## config.mk

```make
export PLATFORM = ihp-sg13g2
export DESIGN_NAME = stage_ex
export DESIGN_NICKNAME = d
export VERILOG_FILES = /design/src/rtl/pipeline_pkg.sv /design/src/rtl/alu_core.sv /design/src/rtl/stage_ex.sv
export SDC_FILE = /design/constraint.sdc
export NUM_CORES = 1
export LEC_CHECK = 0
export BUFFER_PORTS_ARGS = -buffer_cell sg13g2_buf_2
export CAP_MARGIN = 15
export CORE_AREA = 18 18 145 123
export CTS_CLUSTER_DIAMETER = 30
export DETAILED_ROUTE_END_ITERATION = 10
export DIE_AREA = 0 0 163 141
export PLACE_DENSITY_LB_ADDON = 0.2
export SETUP_SLACK_MARGIN = 0.02
export SYNTH_ARGS = -nofsm -noshare
export SYNTH_HDL_FRONTEND = slang
export SYNTH_SLANG_ARGS = --single-unit
```

## constraint.sdc

```tcl
create_clock -name clk -period 2.1 [get_ports clk]
set_input_delay 0.42 -clock clk [delete_from_list [all_inputs] [get_ports clk]]
set_output_delay 0.42 -clock clk [all_outputs]
set_load 0.02 [all_outputs]
```

## src/rtl/pipeline_pkg.sv

```systemverilog
// ============================================================================
// Module : pipeline_pkg
// Brief  : Shared encodings for the 8-bit pipeline: ALU ops, forward selects,
//          multiply-FSM states.
// Rev    : 1.0
// ============================================================================
`default_nettype none

package pipeline_pkg;

    typedef enum logic [3:0] {
        ALU_ADD   = 4'd0,
        ALU_SUB   = 4'd1,
        ALU_AND   = 4'd2,
        ALU_OR    = 4'd3,
        ALU_XOR   = 4'd4,
        ALU_SLL   = 4'd5,
        ALU_SRL   = 4'd6,
        ALU_SLT   = 4'd7,
        ALU_PASSB = 4'd8,
        ALU_MUL   = 4'd9
    } alu_op_e;

    localparam logic [1:0] FWD_REG = 2'b00;
    localparam logic [1:0] FWD_WB  = 2'b01;
    localparam logic [1:0] FWD_MEM = 2'b10;

    typedef enum logic [1:0] {
        MUL_IDLE = 2'd0,
        MUL_RUN  = 2'd1,
        MUL_DONE = 2'd2
    } mul_state_e;

endpackage

`default_nettype wire

```

## src/rtl/alu_core.sv

```systemverilog
// ============================================================================
// Module : alu_core
// Brief  : Combinational ALU; MUL and unknown codes produce 0 here.
// Rev    : 1.0
// ============================================================================
`default_nettype none

module alu_core
    import pipeline_pkg::*;
#(
    parameter int DATA_W = 8
) (
    input  logic [3:0]        i_op,
    input  logic [DATA_W-1:0] i_a,
    input  logic [DATA_W-1:0] i_b,
    output logic [DATA_W-1:0] o_result
);

    always_comb begin
        o_result = '0;
        case (i_op)
            ALU_ADD:   o_result = i_a + i_b;
            ALU_SUB:   o_result = i_a - i_b;
            ALU_AND:   o_result = i_a & i_b;
            ALU_OR:    o_result = i_a | i_b;
            ALU_XOR:   o_result = i_a ^ i_b;
            ALU_SLL:   o_result = i_a << i_b[2:0];
            ALU_SRL:   o_result = i_a >> i_b[2:0];
            ALU_SLT:   o_result = ($signed(i_a) < $signed(i_b)) ? DATA_W'(1) : '0;
            ALU_PASSB: o_result = i_b;
            default:   o_result = '0;
        endcase
    end

endmodule

`default_nettype wire

```

## src/rtl/stage_ex.sv

```systemverilog
// ============================================================================
// Module : stage_ex
// Brief  : Execute stage: forwarding, ALU, EX/MEM register, optional
//          shift-add multiplier enabled by STAGE_EX_MUL_EN.
// Rev    : 1.0
// ============================================================================
`default_nettype none

module stage_ex
    import pipeline_pkg::*;
#(
    parameter int DATA_W = 8,
    parameter int REG_AW = 3
) (
    input  logic              clk,
    input  logic              reset,
    input  logic              stall_in,
    input  logic              flush_in,
    input  logic              RegWrite_EX,
    input  logic              MemRead_EX,
    input  logic              MemWrite_EX,
    input  logic              ResultSrc_EX,
    input  logic [3:0]        alu_op_EX,
    input  logic              alu_src_EX,
    input  logic [DATA_W-1:0] rs1_data_EX,
    input  logic [DATA_W-1:0] rs2_data_EX,
    input  logic [DATA_W-1:0] imm_EX,
    input  logic [REG_AW-1:0] rd_EX,
    input  logic [1:0]        forward_A,
    input  logic [1:0]        forward_B,
    input  logic [DATA_W-1:0] fwd_mem_data,
    input  logic [DATA_W-1:0] fwd_wb_data,
    output logic              MemRead_MEM,
    output logic              MemWrite_MEM,
    output logic              ResultSrc_MEM,
    output logic              RegWrite_MEM,
    output logic [REG_AW-1:0] rd_MEM,
    output logic [DATA_W-1:0] alu_result_MEM,
    output logic [DATA_W-1:0] write_data_MEM,
    output logic              zero_MEM,
    output logic              ex_busy
);

    logic [DATA_W-1:0] w_op_a;
    logic [DATA_W-1:0] w_fwd_b;
    logic [DATA_W-1:0] w_op_b;
    logic [DATA_W-1:0] w_alu_result;

    always_comb begin
        case (forward_A)
            FWD_WB:  w_op_a = fwd_wb_data;
            FWD_MEM: w_op_a = fwd_mem_data;
            default: w_op_a = rs1_data_EX;
        endcase
        case (forward_B)
            FWD_WB:  w_fwd_b = fwd_wb_data;
            FWD_MEM: w_fwd_b = fwd_mem_data;
            default: w_fwd_b = rs2_data_EX;
        endcase
        w_op_b = alu_src_EX ? imm_EX : w_fwd_b;
    end

    alu_core #(
        .DATA_W (DATA_W)
    ) u_alu_core (
        .i_op     (alu_op_EX),
        .i_a      (w_op_a),
        .i_b      (w_op_b),
        .o_result (w_alu_result)
    );

    logic              r_memread_q,  w_memread_d;
    logic              r_memwrite_q, w_memwrite_d;
    logic              r_resultsrc_q, w_resultsrc_d;
    logic              r_regwrite_q, w_regwrite_d;
    logic [REG_AW-1:0] r_rd_q,       w_rd_d;
    logic [DATA_W-1:0] r_result_q,   w_result_d;
    logic [DATA_W-1:0] r_wdata_q,    w_wdata_d;
    logic              r_zero_q,     w_zero_d;

`ifdef STAGE_EX_MUL_EN
    localparam int CNT_W = (DATA_W > 1) ? $clog2(DATA_W) : 1;

    mul_state_e        r_state_q, w_state_d;
    logic [CNT_W-1:0]  r_cnt_q,   w_cnt_d;
    logic [DATA_W-1:0] r_mcand_q, w_mcand_d;
    logic [DATA_W-1:0] r_mplier_q, w_mplier_d;
    logic [DATA_W-1:0] r_acc_q,   w_acc_d;
    logic              r_m_regwrite_q, w_m_regwrite_d;
    logic              r_m_memread_q,  w_m_memread_d;
    logic              r_m_memwrite_q, w_m_memwrite_d;
    logic              r_m_resultsrc_q, w_m_resultsrc_d;
    logic [REG_AW-1:0] r_m_rd_q,  w_m_rd_d;
    logic [DATA_W-1:0] r_m_wdata_q, w_m_wdata_d;
`endif

    always_comb begin
        w_memread_d   = r_memread_q;
        w_memwrite_d  = r_memwrite_q;
        w_resultsrc_d = r_resultsrc_q;
        w_regwrite_d  = r_regwrite_q;
        w_rd_d        = r_rd_q;
        w_result_d    = r_result_q;
        w_wdata_d     = r_wdata_q;
        w_zero_d      = r_zero_q;
`ifdef STAGE_EX_MUL_EN
        w_state_d       = r_state_q;
        w_cnt_d         = r_cnt_q;
        w_mcand_d       = r_mcand_q;
        w_mplier_d      = r_mplier_q;
        w_acc_d         = r_acc_q;
        w_m_regwrite_d  = r_m_regwrite_q;
        w_m_memread_d   = r_m_memread_q;
        w_m_memwrite_d  = r_m_memwrite_q;
        w_m_resultsrc_d = r_m_resultsrc_q;
        w_m_rd_d        = r_m_rd_q;
        w_m_wdata_d     = r_m_wdata_q;
`endif

        if (flush_in) begin
            w_memread_d   = 1'b0;
            w_memwrite_d  = 1'b0;
            w_resultsrc_d = 1'b0;
            w_regwrite_d  = 1'b0;
            w_rd_d        = '0;
            w_result_d    = '0;
            w_wdata_d     = '0;
            w_zero_d      = 1'b0;
`ifdef STAGE_EX_MUL_EN
            w_state_d     = MUL_IDLE;
`endif
        end else begin
`ifdef STAGE_EX_MUL_EN
            case (r_state_q)
                MUL_RUN: begin
                    // Multiplier owns the stage: bubbles go out regardless of stall.
                    w_memread_d   = 1'b0;
                    w_memwrite_d  = 1'b0;
                    w_resultsrc_d = 1'b0;
                    w_regwrite_d  = 1'b0;
                    w_rd_d        = '0;
                    w_result_d    = '0;
                    w_wdata_d     = '0;
                    w_zero_d      = 1'b0;
                    if (r_mplier_q[0]) begin
                        w_acc_d = r_acc_q + r_mcand_q;
                    end
                    w_mcand_d  = r_mcand_q << 1;
                    w_mplier_d = r_mplier_q >> 1;
                    w_cnt_d    = r_cnt_q + 1'b1;
                    if (r_cnt_q == CNT_W'(DATA_W - 1)) begin
                        w_state_d = MUL_DONE;
                    end
                end
                MUL_DONE: begin
                    if (!stall_in) begin
                        w_memread_d   = r_m_memread_q;
                        w_memwrite_d  = r_m_memwrite_q;
                        w_resultsrc_d = r_m_resultsrc_q;
                        w_regwrite_d  = r_m_regwrite_q;
                        w_rd_d        = r_m_rd_q;
                        w_result_d    = r_acc_q;
                        w_wdata_d     = r_m_wdata_q;
                        w_zero_d      = (r_acc_q == '0);
                        w_state_d     = MUL_IDLE;
                    end
                end
                default: begin
                    if (!stall_in) begin
                        if (alu_op_EX == ALU_MUL) begin
                            w_memread_d     = 1'b0;
                            w_memwrite_d    = 1'b0;
                            w_resultsrc_d   = 1'b0;
                            w_regwrite_d    = 1'b0;
                            w_rd_d          = '0;
                            w_result_d      = '0;
                            w_wdata_d       = '0;
                            w_zero_d        = 1'b0;
                            w_mcand_d       = w_op_a;
                            w_mplier_d      = w_op_b;
                            w_acc_d         = '0;
                            w_cnt_d         = '0;
                            w_m_regwrite_d  = RegWrite_EX;
                            w_m_memread_d   = MemRead_EX;
                            w_m_memwrite_d  = MemWrite_EX;
                            w_m_resultsrc_d = ResultSrc_EX;
                            w_m_rd_d        = rd_EX;
                            w_m_wdata_d     = w_fwd_b;
                            w_state_d       = MUL_RUN;
                        end else begin
                            w_memread_d   = MemRead_EX;
                            w_memwrite_d  = MemWrite_EX;
                            w_resultsrc_d = ResultSrc_EX;
                            w_regwrite_d  = RegWrite_EX;
                            w_rd_d        = rd_EX;
                            w_result_d    = w_alu_result;
                            w_wdata_d     = w_fwd_b;
                            w_zero_d      = (w_alu_result == '0);
                        end
                    end
                end
            endcase
`else
            if (!stall_in) begin
                w_memread_d   = MemRead_EX;
                w_memwrite_d  = MemWrite_EX;
                w_resultsrc_d = ResultSrc_EX;
                w_regwrite_d  = RegWrite_EX;
                w_rd_d        = rd_EX;
                w_result_d    = w_alu_result;
                w_wdata_d     = w_fwd_b;
                w_zero_d      = (w_alu_result == '0);
            end
`endif
        end
    end

    always_ff @(posedge clk) begin
        if (reset) begin
            r_memread_q   <= 1'b0;
            r_memwrite_q  <= 1'b0;
            r_resultsrc_q <= 1'b0;
            r_regwrite_q  <= 1'b0;
            r_rd_q        <= '0;
            r_result_q    <= '0;
            r_wdata_q     <= '0;
            r_zero_q      <= 1'b0;
        end else begin
            r_memread_q   <= w_memread_d;
            r_memwrite_q  <= w_memwrite_d;
            r_resultsrc_q <= w_resultsrc_d;
            r_regwrite_q  <= w_regwrite_d;
            r_rd_q        <= w_rd_d;
            r_result_q    <= w_result_d;
            r_wdata_q     <= w_wdata_d;
            r_zero_q      <= w_zero_d;
        end
    end

`ifdef STAGE_EX_MUL_EN
    always_ff @(posedge clk) begin
        if (reset) begin
            r_state_q       <= MUL_IDLE;
            r_cnt_q         <= '0;
            r_mcand_q       <= '0;
            r_mplier_q      <= '0;
            r_acc_q         <= '0;
            r_m_regwrite_q  <= 1'b0;
            r_m_memread_q   <= 1'b0;
            r_m_memwrite_q  <= 1'b0;
            r_m_resultsrc_q <= 1'b0;
            r_m_rd_q        <= '0;
            r_m_wdata_q     <= '0;
        end else begin
            r_state_q       <= w_state_d;
            r_cnt_q         <= w_cnt_d;
            r_mcand_q       <= w_mcand_d;
            r_mplier_q      <= w_mplier_d;
            r_acc_q         <= w_acc_d;
            r_m_regwrite_q  <= w_m_regwrite_d;
            r_m_memread_q   <= w_m_memread_d;
            r_m_memwrite_q  <= w_m_memwrite_d;
            r_m_resultsrc_q <= w_m_resultsrc_d;
            r_m_rd_q        <= w_m_rd_d;
            r_m_wdata_q     <= w_m_wdata_d;
        end
    end

    assign ex_busy = (r_state_q == MUL_RUN);
`else
    assign ex_busy = 1'b0;
`endif

    assign MemRead_MEM    = r_memread_q;
    assign MemWrite_MEM   = r_memwrite_q;
    assign ResultSrc_MEM  = r_resultsrc_q;
    assign RegWrite_MEM   = r_regwrite_q;
    assign rd_MEM         = r_rd_q;
    assign alu_result_MEM = r_result_q;
    assign write_data_MEM = r_wdata_q;
    assign zero_MEM       = r_zero_q;

endmodule

`default_nettype wire

```

======== Yosys cells after proc, flatten, opt, wreduce, memory -nomap -nowiden ========
Index checks and enable logic that the tools add are counted.
operators by class
  multiplexer cells ....................... 5
  add/subtract/negate cells ............... 2
  shift-type cells ........................ 2
  eq/ne operators ......................... 12
  reductions and logical operators ........ 3
  order comparisons ....................... 1
  bitwise logic cells ..................... 3
operators with widths
  kind                  number
  $pmux W8 S9           1
  $pmux W8 S2           2
  $eq A4 B3 Y1 const B  4
  $add A8 B8 Y8         1
  $and A8 B8 Y8         1
  $eq A4 B2 Y1 const B  2
  $logic_not A8 Y1      1
  $lt A8 B8 Y1          1
  $mux W8               1
  $or A8 B8 Y8          1
  $shl A8 B3 Y8         1
  $shr A8 B3 Y8         1
  $sub A8 B8 Y8         1
  $xor A8 B8 Y8         1
  $eq A2 B1 Y1 const B  2
  $eq A2 B2 Y1 const B  2
  $eq A4 B1 Y1 const B  1
  $eq A4 B4 Y1 const B  1
  $logic_not A4 Y1      1
  $reduce_or A2 Y1      1
  $mux W1               1
storage, ports and cells
  register bits after elaboration ......... 24
  logic and storage cells ................. 36
  bits of input ports ..................... 60
  output and inout port bits .............. 25

======== Longest topological paths before layout ========
Gate-level depths: netlist (run 1).
  depth in word-level cells ............... 7
  mapped depth ............................ 15
  mapped depth without buffers ............ 11

======== Cells and area by module ========
Synthesis (run 1) repeated with hierarchy kept, for this count alone.
second synthesis, totals
  cells, all modules ...................... 478
  area total of the unflattened synthesis .. 6,112.1 µm²
by module, submodules not included
  module    times used  sequential area each (µm²)  cells an instance  area an instance (µm²)
  stage_ex  1           1,175.7                     201                3,195.2
  alu_core  1           0.0                         277                2,917.0

======== Worst setup path after synthesis (run 1) ========
No wires, ideal clock.
  path type ............................... input to register
  from .................................... in forward_B[1]
  to ...................................... reg r_zero_q (netlist: zero_MEM)
  buffers on the path ..................... 2
  arrival ................................. 2.086 ns
  required time ........................... 1.971 ns
  setup time .............................. 0.129 ns
  path slack .............................. -0.116 ns
  cell stages on the path ................. 13
  path through ............................ buf_16 > mux2_1 > o21ai_1 > nand2b_1 > buf_2 > mux2_1 > mux2_1 > a221oi_1 > nand4_1 > a221oi_1 > and4_1 > nand4_1 > o21ai_1
on the way
  cells in the longest elaborated chain, start to end .. 7
  elaborated cells between the ends (all ways) .. 15
  classes of those cells .................. add/sub (2); order compare (1); eq/ne (2); shift (2); mux (4); bitwise (3); reduce/logical (1)
RTL lines
  element                                       line             source
  start: declaration                            stage_ex.sv:30   input logic [1:0] forward_B,
  $eq A2 B2 Y1 or $eq A2 B1 Y1 (tied branches)  stage_ex.sv:55   case (forward_B)
  $pmux W8 S2 *                                 stage_ex.sv:55
  $mux W8 *                                     stage_ex.sv:60   w_op_b = alu_src_EX ? imm_EX : w_fwd_b;
  $lt A8 B8 Y1                                  alu_core.sv:29   ALU_SLT: o_result = ($signed(i_a) < $signed(i_b)) ? DATA_W'(1) : '0;
  $mux W1                                       alu_core.sv:29
  $pmux W8 S9 *                                 alu_core.sv:21   case (i_op)
  $logic_not A8 Y1 *                            stage_ex.sv:212  w_zero_d = (w_alu_result == '0);
  end signal: assignment                        stage_ex.sv:236  r_zero_q <= w_zero_d;
  end: declaration                              stage_ex.sv:79   logic r_zero_q, w_zero_d;
Mark *: on every way between the ends. The rest lies on a longest branch, timed or not.
A chain may end at the register's enable or synchronous reset.

======== Final worst setup path (run 1) ========
  from .................................... in forward_A[1]
  to ...................................... reg r_zero_q (netlist: zero_MEM)
on the way
  cells in the longest elaborated chain, start to end .. 6
  elaborated cells between the ends (all ways) .. 14
  classes of those cells .................. add/sub (2); order compare (1); eq/ne (2); shift (2); mux (3); bitwise (3); reduce/logical (1)
RTL lines
  element                                       line             source
  start: declaration                            stage_ex.sv:29   input logic [1:0] forward_A,
  $eq A2 B2 Y1 or $eq A2 B1 Y1 (tied branches)  stage_ex.sv:50   case (forward_A)
  $pmux W8 S2 *                                 stage_ex.sv:50
  $lt A8 B8 Y1                                  alu_core.sv:29
  $mux W1                                       alu_core.sv:29
  $pmux W8 S9 *                                 alu_core.sv:21
  $logic_not A8 Y1 *                            stage_ex.sv:212
Marks and branches as above.

==> flow_metrics.tcl, run 1 <==
set metrics [dict create \
    hold_buffers 0 \
    grt_setup_unrepaired "yes" \
    start_util 0.520 \
    rows 27 \
    htree_levels 2 \
    fin_worst_skew_ns 0 \
    utilization 0.749 \
    die_h_um 141 \
    ys_seq_area_frac 0.175 \
    worstHoldPathType "flip-flop to flip-flop" \
    cts_tree "done" \
    grt_pass1_vias 5290 \
    synthXorXnorAreaFrac 0.0281 \
    syn_area_mm2 0.00672 \
    grt.overflow.total 0 \
    yosysTopAreaCellShare 0.175 \
    metal4WireLength_um 1990 \
    fin_crit_sh 1.06 \
    wl_metal3_um 9670 \
    violations "negative setup slack" \
    cts.sinks 24 \
    n_tap_cell 0 \
    ant_nets 0 \
    final_max_slew_viol_count 0 \
    setup_violations 7 \
    drive_gt1_frac 0.188 \
    grt_max_degree 9 \
    hold_path_startpoint "MemWrite_MEM" \
    worstReg2RegStart "alu_result_MEM[3]" \
    synth_comb_area_leader "simple AND/OR/NAND/NOR gates" \
    synth_area_per_cell_um2 11.5 \
    dieArea_mm2 0.0230 \
    drv_cap 0 \
    root_buffer "buf_4" \
    crit_fanout 7 \
    end_kind "flip-flop" \
    antenna_found_initial 0 \
    worstRegToRegCells 3 \
    maxSlewHeadroom 0.743 \
    synth_compound_area_frac 0.247 \
    vdd_drop_max_v 0.0109 \
    ioPinCount 85 \
    tightest_slew_ns 0.644 \
    nNetsFinal 972 \
    grt_usage 0.124 \
    core_area_mm2 0.0129 \
    drt_wl_total_um 22200 \
    crit_arrival_ns 2.29 \
    synth.area.mux_share 0.0837 \
    cellPowerDensity_mw_per_mm2 187 \
    yosysTopAreaCell "dfrbpq_1" \
    fin_crit_ns 2.22 \
    hpwl_um 17700 \
    portBuffers 83 \
    synthSimpleGateAreaFrac 0.370 \
    antennaDiodeCount 0 \
    clkLatencyLatePin_ns 0.19 \
    wl_metal2_um 10400 \
    drc 0 \
    drt_first_pass_iters 4 \
    p_leak_nw 260 \
    place.gp.congestion 0.591 \
    drv_fanout 0 \
    drtIter0Drc 512 \
    ff2ff_setup_slack_ns 1.58 \
    synth-seq-cells 24 \
    fmax_mhz 449 \
    area_delta_synth_final_pct 44.1 \
    cts-buffers-inserted 5 \
    ys.flop_type "dfrbpq_1" \
    min_to "MemWrite_MEM" \
    holdPathStages 2 \
    routedWlPerCell_um 24.3 \
    clkTransAtPathRegs_ns 0.05 \
    path_class "input pin to flip-flop" \
    start_kind "input pin" \
    power.total_mw 1.81 \
    synth_area_leaders "dfrbpq_1 (17%), mux2_1 (8.4%), nand2_1 (8.2%), a21oi_1 (8.1%), o21ai_1 (7.2%)" \
    yosysWarnings 1 \
    vias 5615 \
    reg2reg_to "alu_result_MEM[3]" \
    required_ns 2.17 \
    outcome "finished, violations left" \
    viasPerCell 6.17 \
    final_hold_viol_count 0 \
    grt_pass1_wl_um 33700 \
    die_x_um 163 \
    worst_slack_ns -0.125 \
    crit_start "forward_A[1]" \
    synthCells 585 \
    synth_cell_types 38 \
    clockBufferDepth 2 \
]
worst max-delay path: stages:
cell,delay [ns]
buf_16,0.05
nor2b_2,0.13
a22oi_1,0.13
buf_2,0.11
buf_2,0.07
and4_1,0.09
a221oi_1,0.20
a221oi_1,0.12
nor3_2,0.16
buf_2,0.12
xnor2_1,0.07
a221oi_1,0.20
and4_1,0.22
nand4_1,0.11
o21ai_1,0.10
cells by family after synthesis:
logic type                after synthesis
other                                   2
muxes                                  31
buffers and inverters                  73
AOI/OAI and AO/OA                     163
DFF                                    24
xor gates and xnor gates               13
and+or+nand+nor                       279
layout by cell type, fill, tap and decap left out, types with 5 or more instances in the layout:
cell type	instances
a21oi_2	7
a21oi_1	53
nand3b_1	6
nand2_1	73
buf_2	115
and4_1	6
nor2_1	54
buf_4	11
or2_1	10
nand3_1	20
and2_1	20
nor3_1	17
nor2b_1	6
nand2_2	5
a21o_1	12
nand2b_1	15
nand4_1	11
o21ai_1	53
or4_1	5
a221oi_1	19
a22oi_1	19
mux2_1	30
inv_1	20
and3_1	7
buf_1	213
tiehi	24
xnor2_1	10
dfrbpq_1	24
buf_8	12
where the power goes:
group / total, mW / switching (mW) / internal (mW)
registers: 0.642 / 0.00524 / 0.637
logic: 0.976 / 0.513 / 0.462
clock network: 0.192 / 0.103 / 0.0880
layout make-up:
class	instances	area, um2
timing repair buffer	350	3140
inverter	20	109
fill	671	3250
sequential	24	1180
clock buffer	5	72.6
multi-input combinational	486	5000
tie	25	181
repair_timing:
action | in CTS | in global routing
pin swaps | 26 | 43
resized for setup | 23 | 34
setup endpoints to repair | 5 | 8
setup buffers | 30 | 27
registers in the layout, summed over array words and instances, names as in the netlist:
register and cells:
MemRead_MEM 1, MemWrite_MEM 1, RegWrite_MEM 1, ResultSrc_MEM 1, alu_result_MEM 8, rd_MEM 3, write_data_MEM 8, zero_MEM 1
worst max-delay path by stage:
stage | endpoint | slack, ns | cells after the start
floorplan | zero_MEM | -0.10 | 13
global placement | zero_MEM | -0.28 | 14
detailed placement | alu_result_MEM[5] | -0.33 | 13
CTS | zero_MEM | 0.01 | 13
global route | zero_MEM | -0.25 | 17
finish | zero_MEM | -0.12 | 15
cells in the mapped netlist (2+ instances only):
| master | instances |
|---|---|
| a21oi_1 | 60 |
| buf_2 | 10 |
| buf_4 | 2 |
| nand2_2 | 2 |
| nand2_1 | 76 |
| buf_1 | 37 |
| or4_1 | 5 |
| or2_1 | 10 |
| and3_1 | 7 |
| xor2_1 | 3 |
| buf_8 | 2 |
| nand3b_1 | 6 |
| mux2_1 | 31 |
| nor2b_2 | 2 |
| a21o_1 | 12 |
| o21ai_1 | 53 |
| nor2b_1 | 6 |
| xnor2_1 | 10 |
| and4_1 | 6 |
| nor4_1 | 6 |
| dfrbpq_1 | 24 |
| nand2b_1 | 16 |
| nor2_2 | 2 |
| buf_16 | 2 |
| nand3_1 | 20 |
| a221oi_1 | 19 |
| a22oi_1 | 19 |
| or3_1 | 4 |
| inv_1 | 20 |
| nor2_1 | 56 |
| nor3_1 | 20 |
| and2_1 | 21 |
| nand4_1 | 11 |
metrics by stage:
step | setup slack [ns] | TNS, ns | hold slack, ns | std cells | cell area (um2)
finish | -0.125 | -0.447 | 0.299 | 910 | 9680
global route | -0.248 | -1.26 | 0.325 | 910 | 9680
detailed placement | -0.333 | -1.72 | 0.287 | 854 | 8860
floorplan | -0.102 | -0.102 | 0.333 | 608 | 6890
global placement | -0.278 | -1.20 | 0.284 | 854 | 8860
CTS | 0.0120 | 0 | 0.301 | 889 | 9310
routing by layer:
| metal | track usage | share of wire |
|---|---|---|
| Metal2 | 0.306 | 0.47 |
| Metal4 | 0.00537 | 0.090 |
| Metal3 | 0.197 | 0.44 |
| Metal5 | 0.00109 | 0.0036 |
Note: power is estimated with default switching activity, not from simulation.
==> run 2: changes to the inputs <==
CTS_BUF_LIST = sg13g2_buf_16   (was not set)
SETUP_SLACK_MARGIN = 0.3   (was 0.02)
==> flow_metrics.tcl, run 2 (synthesis results as in run 1) <==
set metrics [dict create \
    clkLatencyLatePin_ns 0.13 \
    drt_wl_total_um 22300 \
    vias 5604 \
    maxSlewHeadroom 0.837 \
    setup_violations 6 \
    fin_worst_skew_ns 0 \
    tightest_slew_ns 0.408 \
    worstReg2RegStart "alu_result_MEM[5]" \
    drt_first_pass_iters 5 \
    grt_pass1_wl_um 34300 \
    cts_tree "done" \
    worst_path_largest_cell_delay_ns 0.21 \
    grt_setup_unrepaired "yes" \
    portBuffers 83 \
    vdd_drop_max_v 0.00742 \
    holdWs_ns 0.294 \
    crit_slowest_cell "and4_1" \
    drtIter0Drc 514 \
    die_h_um 141 \
    dieArea_mm2 0.0230 \
    end_kind "flip-flop" \
    worstSetupEndpoint "zero_MEM" \
    worstHoldPathType "flip-flop to flip-flop" \
    viasPerCell 6.28 \
    core_area_mm2 0.0129 \
    ioPinCount 85 \
    outcome "finished, violations left" \
    drive_gt1_frac 0.219 \
    n_tap_cell 0 \
    grt.overflow.total 0 \
    drc 0 \
    root_buffer "buf_16" \
    fin_crit_ns 2.22 \
    cpMostUsedCell "o21ai_1" \
    area_delta_synth_final_pct 47.5 \
    worstRegToRegCells 3 \
    worstPathCellList "buf_16 > xor2_1 > buf_2 > buf_1 > o21ai_1 > buf_8 > buf_16 > buf_16 > xnor2_1 > and3_1 > o21ai_1 > o21ai_1 > a221oi_1 > and4_1 > nand4_1 > o21ai_1" \
    drv_fanout 0 \
    antennaDiodeCount 0 \
    fmax_mhz 450 \
    clockBufferDepth 2 \
    routedWlPerCell_um 25.0 \
    hpwl_um 17800 \
    nFillCells 607 \
    ff2ff_setup_slack_ns 1.59 \
    die_x_um 163 \
    clkTransAtPathRegs_ns 0.02 \
    ant_nets 0 \
    start_kind "input pin" \
    final_max_slew_viol_count 0 \
    place.gp.congestion 0.574 \
    violations "negative setup slack" \
    placed_cells 843 \
    cts-buffers-inserted 5 \
    drv_cap 0 \
    path_class "input pin to flip-flop" \
    cellPowerDensity_mw_per_mm2 214 \
    p_leak_nw 263 \
    reg2reg_to "alu_result_MEM[5]" \
    fin_cells 893 \
    crit_start "forward_A[0]" \
    grt_usage 0.128 \
    fin_crit_sh 1.06 \
    nNetsFinal 955 \
    antenna_found_initial 0 \
    final_hold_viol_count 0 \
    crit_arrival_ns 2.23 \
    required_ns 2.11 \
    start_util 0.520 \
    final_common_cell "buf_1" \
    grt_max_degree 9 \
    grt_pass1_vias 5365 \
    holdPathStages 2 \
    rows 27 \
    cts.sinks 24 \
    crit_fanout 7 \
    final_cell_mix "buf_1 (188), buf_2 (118), nand2_1 (75)" \
    worst_slack_ns -0.123 \
    htree_levels 2 \
    utilization 0.767 \
]
run 2: per-layer routing:
layer | share of wire | track usage | up-vias | routed length (um)
Metal5 | 0.0022 | 0 | - | 48
Metal4 | 0.094 | 0.00716 | 8 | 2090
Metal3 | 0.45 | 0.207 | 384 | 9950
Metal2 | 0.46 | 0.309 | 2531 | 10200
Metal1 | - | - | 2681 | -
run 2: how the worst min path moves through the flow:
stage                            from                end  slack (ns)
finish                       zero_MEM           zero_MEM        0.29
global route                 zero_MEM           zero_MEM        0.31
CTS                          zero_MEM           zero_MEM        0.29
detailed placement           zero_MEM           zero_MEM        0.29
global placement         RegWrite_MEM       RegWrite_MEM        0.29
floorplan           write_data_MEM[7]  write_data_MEM[7]        0.33
run 2: repair_timing:
action,4_1_cts,5_1_grt
resized for setup,59,24
hold buffers,0,0
endpoints found under the setup margin,9,9
pin swaps,54,25
setup buffers,32,13
run 2: power breakdown:
part,internal [mW],switching (mW)
combinational,0.472,0.523
clock,0.346,0.136
sequential,0.641,0.00558
total,1.46,0.664
run 2: cell type report:
type / instances / area [um2] / share of cell area
Multi-Input combinational cell: 486 / 5070 / 0.512
Tie cell: 25 / 181 / 0.0183
Sequential cell: 24 / 1180 / 0.119
Inverter: 20 / 111 / 0.0112
Timing Repair Buffer: 333 / 3150 / 0.317
Clock buffer: 5 / 227 / 0.0229
run 2: critical path, delay by kind of cell:
family,cells,cell delay (ns)
compound gates,5,0.65
xor+xnor,2,0.18
buf+inv,6,0.51
simple gates,3,0.45
run 2: through the flow:
stage	total power [mW]	TNS, ns	instance area (um2)	setup WS, ns
2_1_floorplan	1.14	-0.101	6910	-0.101
3_3_place_gp	1.44	-1.27	8770	-0.263
3_5_place_dp	1.47	-1.76	8770	-0.341
4_1_cts	2.04	-0.0361	9670	-0.0361
5_1_grt	2.22	-1.12	9920	-0.205
6_report	2.12	-0.455	9920	-0.123
==> run 3: changes to the inputs <==
CORE_AREA = 18 18 132 135   (was 18 18 145 123)
DIE_AREA = 0 0 150 153   (was 0 0 163 141)
==> flow_metrics.tcl, run 3 (synthesis results as in run 1) <==
set metrics [dict create \
    worst_slack_ns -0.185 \
    die_x_um 150 \
    htree_levels 2 \
    die_h_um 153 \
    drv_cap 0 \
    final_cell_mix "buf_1 (187), buf_2 (124), nand2_1 (72)" \
    fmax_mhz 438 \
    cts_tree "done" \
    p_leak_nw 262 \
    core_area_mm2 0.0129 \
    place_area_mm2 0.00880 \
    clockBufferDepth 2 \
    drc 0 \
    final_common_cell "buf_1" \
    grt_pass1_vias 5212 \
    grt_max_degree 9 \
    crit_arrival_ns 2.29 \
    grt_setup_unrepaired "yes" \
    viasPerCell 6.45 \
    fin_crit_ns 2.29 \
    cts.sinks 24 \
    drive_gt1_frac 0.213 \
    clkLatencyLatePin_ns 0.13 \
    crit_fanout 7 \
    antennaDiodeCount 0 \
    n_tap_cell 0 \
    pre_cts_slack_ns -0.413 \
    fin_crit_sh 1.09 \
    vdd_drop_max_v 0.00457 \
    worstSetupEndpoint "zero_MEM" \
    antenna_found_initial 0 \
    grt_usage 0.124 \
    end_kind "flip-flop" \
    start_kind "input pin" \
    utilization 0.753 \
    nNetsFinal 953 \
    path_class "input pin to flip-flop" \
    outcome "finished, violations left" \
    worstHoldPathType "flip-flop to flip-flop" \
    hpwl_um 17400 \
    fin_area_mm2 0.00972 \
    dieArea_mm2 0.0230 \
    root_buffer "buf_16" \
    clkTransAtPathRegs_ns 0.02 \
    grt.overflow.total 0 \
    cts-buffers-inserted 5 \
    ff2ff_setup_slack_ns 1.58 \
    routedWlPerCell_um 24.8 \
    violations "negative setup slack" \
    power.total_mw 2.08 \
    vias 5743 \
    cellPowerDensity_mw_per_mm2 214 \
    maxSlewHeadroom 0.753 \
    register_area_mm2 0.00118 \
    tightest_slew_ns 0.620 \
    nFillCells 634 \
    area_delta_synth_final_pct 44.6 \
    required_ns 2.11 \
    setup_violations 7 \
    placed_cells 851 \
    reg2reg_to "alu_result_MEM[4]" \
    drt_first_pass_iters 5 \
    drtIter0Drc 594 \
    ioPinCount 85 \
    drt_wl_total_um 22100 \
    crit_start "forward_A[1]" \
    multi_input_area_mm2 0.00505 \
    final_hold_viol_count 0 \
    worstRegToRegCells 3 \
    grt_pass1_wl_um 33300 \
    place.gp.congestion 0.568 \
    drv_fanout 0 \
    rows 30 \
    fin_cells 891 \
    portBuffers 83 \
    ant_nets 0 \
    final_max_slew_viol_count 0 \
    worstReg2RegStart "alu_result_MEM[4]" \
    start_util 0.521 \
    fin_worst_skew_ns 0 \
]
-- run 3: what timing repair did --
action	CTS	global route
hold buffers	0	0
setup endpoints to repair	9	9
resized for setup	41	33
endpoints found under the hold margin	0	0
setup buffers	19	16
pin swaps	40	30
-- run 3: routing by layer --
layer	track usage	routed length, um	vias to the layer above
Metal2	0.321	10800	2635
Metal1	-	-	2676
Metal3	0.184	8950	422
Metal4	0.00273	2240	10
Metal5	0	111	-
-- run 3: worst min-delay path by stage --
stage / from / end / slack [ns] / cells past startpoint
finish: RegWrite_MEM / RegWrite_MEM / 0.30 / 2
global placement: write_data_MEM[7] / write_data_MEM[7] / 0.28 / 2
detailed placement: write_data_MEM[2] / write_data_MEM[2] / 0.30 / 2
CTS: RegWrite_MEM / RegWrite_MEM / 0.30 / 2
global route: MemWrite_MEM / MemWrite_MEM / 0.32 / 2
floorplan: write_data_MEM[7] / write_data_MEM[7] / 0.33 / 2
-- run 3: critical path, stage by stage --
cell and delay (ns):
buf_16 0.06, nor2b_2 0.09, a22oi_1 0.21, buf_1 0.13
a22oi_1 0.08, a221oi_1 0.16, buf_2 0.15, nand2_2 0.09
buf_2 0.12, a21oi_2 0.08, nor2_2 0.06, xnor2_1 0.10
a221oi_1 0.23, nand4_1 0.20, o21ai_1 0.12
-- run 3: layout make-up --
| type | count | share of cell area |
|---|---|---|
| flip-flops and latches | 24 | 0.121 |
| tie cells | 25 | 0.0187 |
| inverters | 20 | 0.0112 |
| multi-input cells | 486 | 0.520 |
| repair buffers | 331 | 0.306 |
| clock buffers | 5 | 0.0233 |
-- run 3: stage by stage --
| stage | hold slack (ns) | TNS, ns |
|---|---|---|
| 2_1_floorplan | 0.333 | -0.101 |
| 3_3_place_gp | 0.283 | -1.49 |
| 3_5_place_dp | 0.297 | -2.07 |
| 4_1_cts | 0.303 | -0.118 |
| 5_1_grt | 0.320 | -1.51 |
| 6_report | 0.300 | -0.736 |
-- run 3: power breakdown --
group	internal (mW)	switching (mW)
combinational	0.442	0.512
clock	0.346	0.136
sequential	0.641	0.00542
